==> config.mk <==
export PLATFORM = asap7
export DESIGN_NAME = sipo_deser
export DESIGN_NICKNAME = d
export VERILOG_FILES = /design/src/rtl/sipo_deser.sv
export SDC_FILE = /design/constraint.sdc
export NUM_CORES = 1
export LEC_CHECK = 0
export BUFFER_PORTS_ARGS = -buffer_cell BUFx2_ASAP7_75t_R
export CAP_MARGIN = 20
export CORE_MARGIN = 1.5
export CORE_UTILIZATION = 50
export CORNER = TC
export DETAILED_ROUTE_END_ITERATION = 16
export PLACE_DENSITY = 0.78
export SLEW_MARGIN = 20
export SYNTH_ARGS = -nofsm -noshare
export SYNTH_HDL_FRONTEND = slang
export SYNTH_SLANG_ARGS = --single-unit
==> constraint.sdc <==
# times in ps, capacitances in fF
create_clock -name clk -period 210 [get_ports clk]
set_input_delay 31.5 -clock clk [delete_from_list [all_inputs] [get_ports clk]]
set_output_delay 31.5 -clock clk [all_outputs]
set_load 0.5 [all_outputs]
==> src/rtl/sipo_deser.sv <==
`default_nettype none
// ============================================================================
// Module   : sipo_deser
// Brief    : WIDTH-bit framed serial-to-parallel deserialiser with a holding
//            register, valid/ready output handshake and overrun pulse.
// Revision : 1.0
// ============================================================================
module sipo_deser #(
  parameter int WIDTH     = 8,
  parameter bit MSB_FIRST = 1'b1
) (
  input  logic             clk,
  input  logic             rst,
  input  logic             sin,
  input  logic             sin_valid,
  input  logic             frame_start,
  output logic [WIDTH-1:0] po,
  output logic             po_valid,
  input  logic             po_ready,
  output logic             overrun
);

  localparam int               c_cnt_w = (WIDTH > 1) ? $clog2(WIDTH) : 1;
  localparam logic [c_cnt_w-1:0] c_last  = c_cnt_w'(WIDTH - 1);
  localparam logic [c_cnt_w-1:0] c_one   = c_cnt_w'(1);

  logic [WIDTH-1:0]   r_sr;
  logic [c_cnt_w-1:0] r_cnt;
  logic [WIDTH-1:0]   r_po;
  logic               r_po_valid;
  logic               r_overrun;

  logic [WIDTH-1:0]   w_sr_next;
  logic [c_cnt_w-1:0] w_cnt_base;
  logic               w_complete;
  logic               w_take;
  logic               w_load;

  generate
    if (MSB_FIRST) begin : g_msb_first
      assign w_sr_next = {r_sr[WIDTH-2:0], sin};
    end else begin : g_lsb_first
      assign w_sr_next = {sin, r_sr[WIDTH-1:1]};
    end
  endgenerate

  // A resync restarts the count before the current bit is accepted, so a
  // bit arriving with frame_start can never complete a word.
  assign w_cnt_base = frame_start ? '0 : r_cnt;
  assign w_complete = sin_valid && (w_cnt_base == c_last);
  assign w_take     = r_po_valid && po_ready;
  assign w_load     = w_complete && (!r_po_valid || po_ready);

  always_ff @(posedge clk or posedge rst) begin
    if (rst) begin
      r_sr  <= '0;
      r_cnt <= '0;
    end else if (sin_valid) begin
      r_sr  <= w_sr_next;
      r_cnt <= w_complete ? '0 : (w_cnt_base + c_one);
    end else if (frame_start) begin
      r_cnt <= '0;
    end
  end

  // Holding register: a completed word may replace the held one only in the
  // same cycle the consumer takes it; otherwise the new word is dropped.
  always_ff @(posedge clk or posedge rst) begin
    if (rst) begin
      r_po       <= '0;
      r_po_valid <= 1'b0;
      r_overrun  <= 1'b0;
    end else begin
      r_overrun <= w_complete && r_po_valid && !po_ready;
      if (w_load) begin
        r_po       <= w_sr_next;
        r_po_valid <= 1'b1;
      end else if (w_take) begin
        r_po_valid <= 1'b0;
      end
    end
  end

  assign po       = r_po;
  assign po_valid = r_po_valid;
  assign overrun  = r_overrun;

endmodule
`default_nettype wire

# Word level (Yosys, flattened, before mapping)
# Index checks and enable logic that the tools add are counted.
[totals] ff_bits=20 input_bits=6 output_inout_bits=10 wordCells=21
[op_classes] addsub=1 n_eq_ne=1 n_mux=5 reduce_logical=9
[ops] operator="3-bit two-way mux" count=3
[ops] operator="1-bit logical AND" count=5
[ops] operator="3-bit by 1-bit adder with 3-bit output (second input constant)" count=1
[ops] operator="3-bit equality test (second input constant)" count=1
[ops] operator="1-bit logical NOT" count=2
[ops] operator="1-bit two-way mux" count=2
[ops] operator="2-bit nonzero test" count=1
[ops] operator="1-bit logical OR" count=1

# Longest topological paths before layout
[logic_depth] depth_word=5 mapped_depth=6 depth_no_buf=4

# Least setup slack after synthesis
# No wires, ideal clock.
[synth_timing] path_type="register to register" start="register r_po_valid (netlist: po_valid)" end="register r_po[1] (netlist: po[1])" setup_ps=25.2 t_arrival_ps=199.6 required_ps=184.8 path_slack_ps=-14.8 stages_incl_launch_ff=5 path_buffers=0 synth_period_minus_slack_ps=224.8 cell_sequence="DFFASRHQNx1 NOR2x1 OR5x1 AND2x2 AOI21x1"
[synth_between] elab_chain_cells=3
[synth_lines] item="start, declared" line_no="30" text="logic r_po_valid;"
[synth_lines] item="start signal, assigned" line_no="71" text="r_po_valid <= 1'b0;"
[synth_lines] item="start signal, assigned" line_no="77" text="r_po_valid <= 1'b1;"
[synth_lines] item="start signal, assigned" line_no="79" text="r_po_valid <= 1'b0;"
[synth_lines] item="1-bit logical NOT" line_no="52" text="assign w_load = w_complete && (!r_po_valid || po_ready);"
[synth_lines] item="1-bit logical OR" line_no="52"
[synth_lines] item="1-bit logical AND" line_no="52"
[synth_lines] item="end signal, assigned" line_no="76" text="r_po <= w_sr_next;"
[synth_lines] item="end, declared" line_no="29" text="logic [WIDTH-1:0] r_po;"
# No other way between the ends.
# A chain may end at the register's enable or synchronous reset.

# Worst setup path after layout
[layout_timing] start="register r_po_valid (netlist: po_valid)" end="register r_po[3] (netlist: po[3])"
# The elaborated chain is that of the path after synthesis.

==> flow_metrics.tcl <==
set metrics [dict create \
    final_max_slew_viol_count 0 \
    fillers 135 \
    peakVddDrop_mv 5.69 \
    io_pins 16 \
    crit_arrival_ps 244 \
    dieWidth_microns 8.18 \
    initial_utilization_pct 53.9 \
    fin_hold_ws_ps 7.13 \
    first_global_vias 808 \
    cts-buffers-inserted 3 \
    fin_setup_tns_ps -11.9 \
    syn_inst 85 \
    clk_latency_ps 46 \
    endpoint_kind "register" \
    async_flop_share_pct 100 \
    crit_required_ps 239 \
    cp-start-kind "register" \
    synth_common_cells "DFFASRHQNx1 (20), INVx1 (17), OA21x2 (12), NAND2x1 (7), OR2x2 (6)" \
    first_pass_iters 2 \
    rsz0062_at_grt "yes" \
    antennaDiodeCount 0 \
    cts_tree "built" \
    drv_cap 0 \
    yosysUniqueCellTypes 19 \
    cts_max_path_buffers 2 \
    power.density_nw_per_um2 12500 \
    antenna_left 0 \
    max_freq_mhz 4630 \
    grt_util_m4_pct 1.53 \
    top_usage_layer "M2" \
    min_period_ps 216 \
    portBuffers 15 \
    p_leak_nw 14.0 \
    use_m3_pct 7.69 \
    core_sq_um 24.9 \
    setup_slack_ps -5.78 \
    grtUsageTotal_pct 4.17 \
    via_per_inst 4.86 \
    cts-resized-gates 0 \
    synth_top_area_cell "DFFASRHQNx1" \
    tightestPinTransition_ps 169 \
    ys_ff_latch 20 \
    die-area_sq_um 66.9 \
    ys_warn_count 1 \
    yosysTopAreaCellShare_pct 56.5 \
    synth.avg_cell_area_sq_um 0.158 \
    drive_gt1_share_pct 45.7 \
    status "finished, violations left" \
    fin_skew_ps 3.89 \
    syn-cell-area_sq_um 13.4 \
    drc 0 \
    grtUsagem2_pct 9.18 \
    fp.dieH_microns 8.18 \
    yosysMostFrequentCell "DFFASRHQNx1" \
    overflow 0 \
    cts_max_level 1 \
    slew_headroom_pct 47.3 \
    synth_flop_cell "DFFASRHQNx1" \
    synth.area.top_cells "DFFASRHQNx1 (56%), OA21x2 (9.1%), INVx1 (5.5%), NAND2x1 (4.6%), BUFx12f (3.9%)" \
    place_hpwl_microns 168 \
    fin_crit_sh_pct 103 \
    drt_wl_total_microns 213 \
    grt_max_degree 21 \
    area.growth.synth_to_final_pct 32.0 \
    hold_class "in2reg" \
    nNetsFinal 145 \
    via_count 846 \
    globalplace.congestion 0.479 \
    wl_per_cell_microns 1.22 \
    violations "negative setup slack" \
    cts_root_buf "BUFx2" \
    dp_worst_setup_slack_ps -10.2 \
    ys_seq_area_share_pct 56.5 \
    core.rowCount 18 \
    cp_max_fo 8 \
    clock_sinks 20 \
    setup_viol 4 \
    worst-r2r-setup-slack_ps -6 \
    clk_pin_slew_ps 34 \
    hold_violations 0 \
    drt_iter0_markers 23 \
    worstSetupPathType "reg2reg" \
    grt_pass1_wl_microns 362 \
]
## worst max-delay path: stages, from the launching register on
cell and delay, ps:
DFFASRHQNx1 69, NOR2x1 17, OR5x1 66, AND2x2 33
AOI21x1 12
## cell type report
class	instances	area [sq um]	share of cell area (%)
Multi-Input combinational cell	44	4.43	25.0
Sequential cell	20	7.58	42.8
Timing Repair Buffer	32	2.55	14.4
Inverter	18	0.846	4.77
Tap cell	36	1.05	5.92
Clock buffer	4	0.394	2.22
Tie cell	20	0.875	4.93
## metal layers
| layer | vias up | routed length [microns] |
|---|---|---|
| M1 | 344 | - |
| M2 | 461 | 83 |
| M3 | 28 | 106 |
| M4 | 13 | 13 |
| M5 | 0 | 9 |
| M6 | 0 | 0 |
| M7 | - | 0 |
## cells in the final DEF (no fill, tap or decap)
master and n:
AND2x2 4, AND3x1 1, AOI21x1 3, BUFx2 20
BUFx3 15, BUFx8 1, DFFASRHQNx1 20, INVx1 17
INVx5 1, NAND2x1 7, NOR2x1 2, NOR2x2 1
OA21x2 12, OAI21x1 2, OR2x2 6, OR3x1 2
OR4x2 1, OR5x1 1, TIEHIx1 20, XNOR2x2 1
XOR2x2 1
## flip-flops by register name (all words and copies together) (netlist names)
| signal | flops |
|---|---|
| overrun | 1 |
| po | 8 |
| r_cnt | 3 |
| r_sr | 7 |
| po_valid | 1 |
## stage by stage
step	utilization, %	cell area, sq um	total power [mW]	std cells
after floorplan	-	14.3	0.146	104
after global placement	67.2	16.8	0.158	163
final	71.1	17.7	0.221	174
after global routing	71.1	17.7	0.230	174
after CTS	69.4	17.3	0.222	169
after detailed placement	67.2	16.8	0.159	163
## final timing paths
check / from / depth (start not counted) / to
max in group asynchronous: rst / 2 / overrun
min: po_ready / 3 / po_valid
max: po_valid / 4 / po[3]
max reg2reg: po_valid / 4 / po[3]
min reg2reg: r_sr[6] / 1 / po[7]
min in group asynchronous: rst / 2 / po[0]
## what timing repair did
action                                  CTS  global route
pin swaps                                 7             3
hold endpoints to repair                  1             1
hold buffers                              1             1
endpoints found under the setup margin    8             9
setup buffers                             1             4
## logic make-up (layout without fill, tap and decap cells)
| kind of cell | count (synthesis) | after routing | share of synthesized area, % |
|---|---|---|---|
| and+or+nand+nor | 25 | 25 | 17.2 |
| DFF | 20 | 20 | 56.5 |
| buffers and inverters | 20 | 54 | 10.2 |
| AOI/OAI and AO/OA | 17 | 17 | 13.5 |
| xor gates and xnor gates | 2 | 2 | 2.39 |
| other | 1 | 20 | 0.326 |
## power by group
part	leakage, nW	internal, mW	switching, mW
logic	10.0	0.0245	0.0216
clock network	0.443	0.0307	0.0337
registers	3.52	0.103	0.00714
Note: power is estimated with default switching activity, not from simulation.
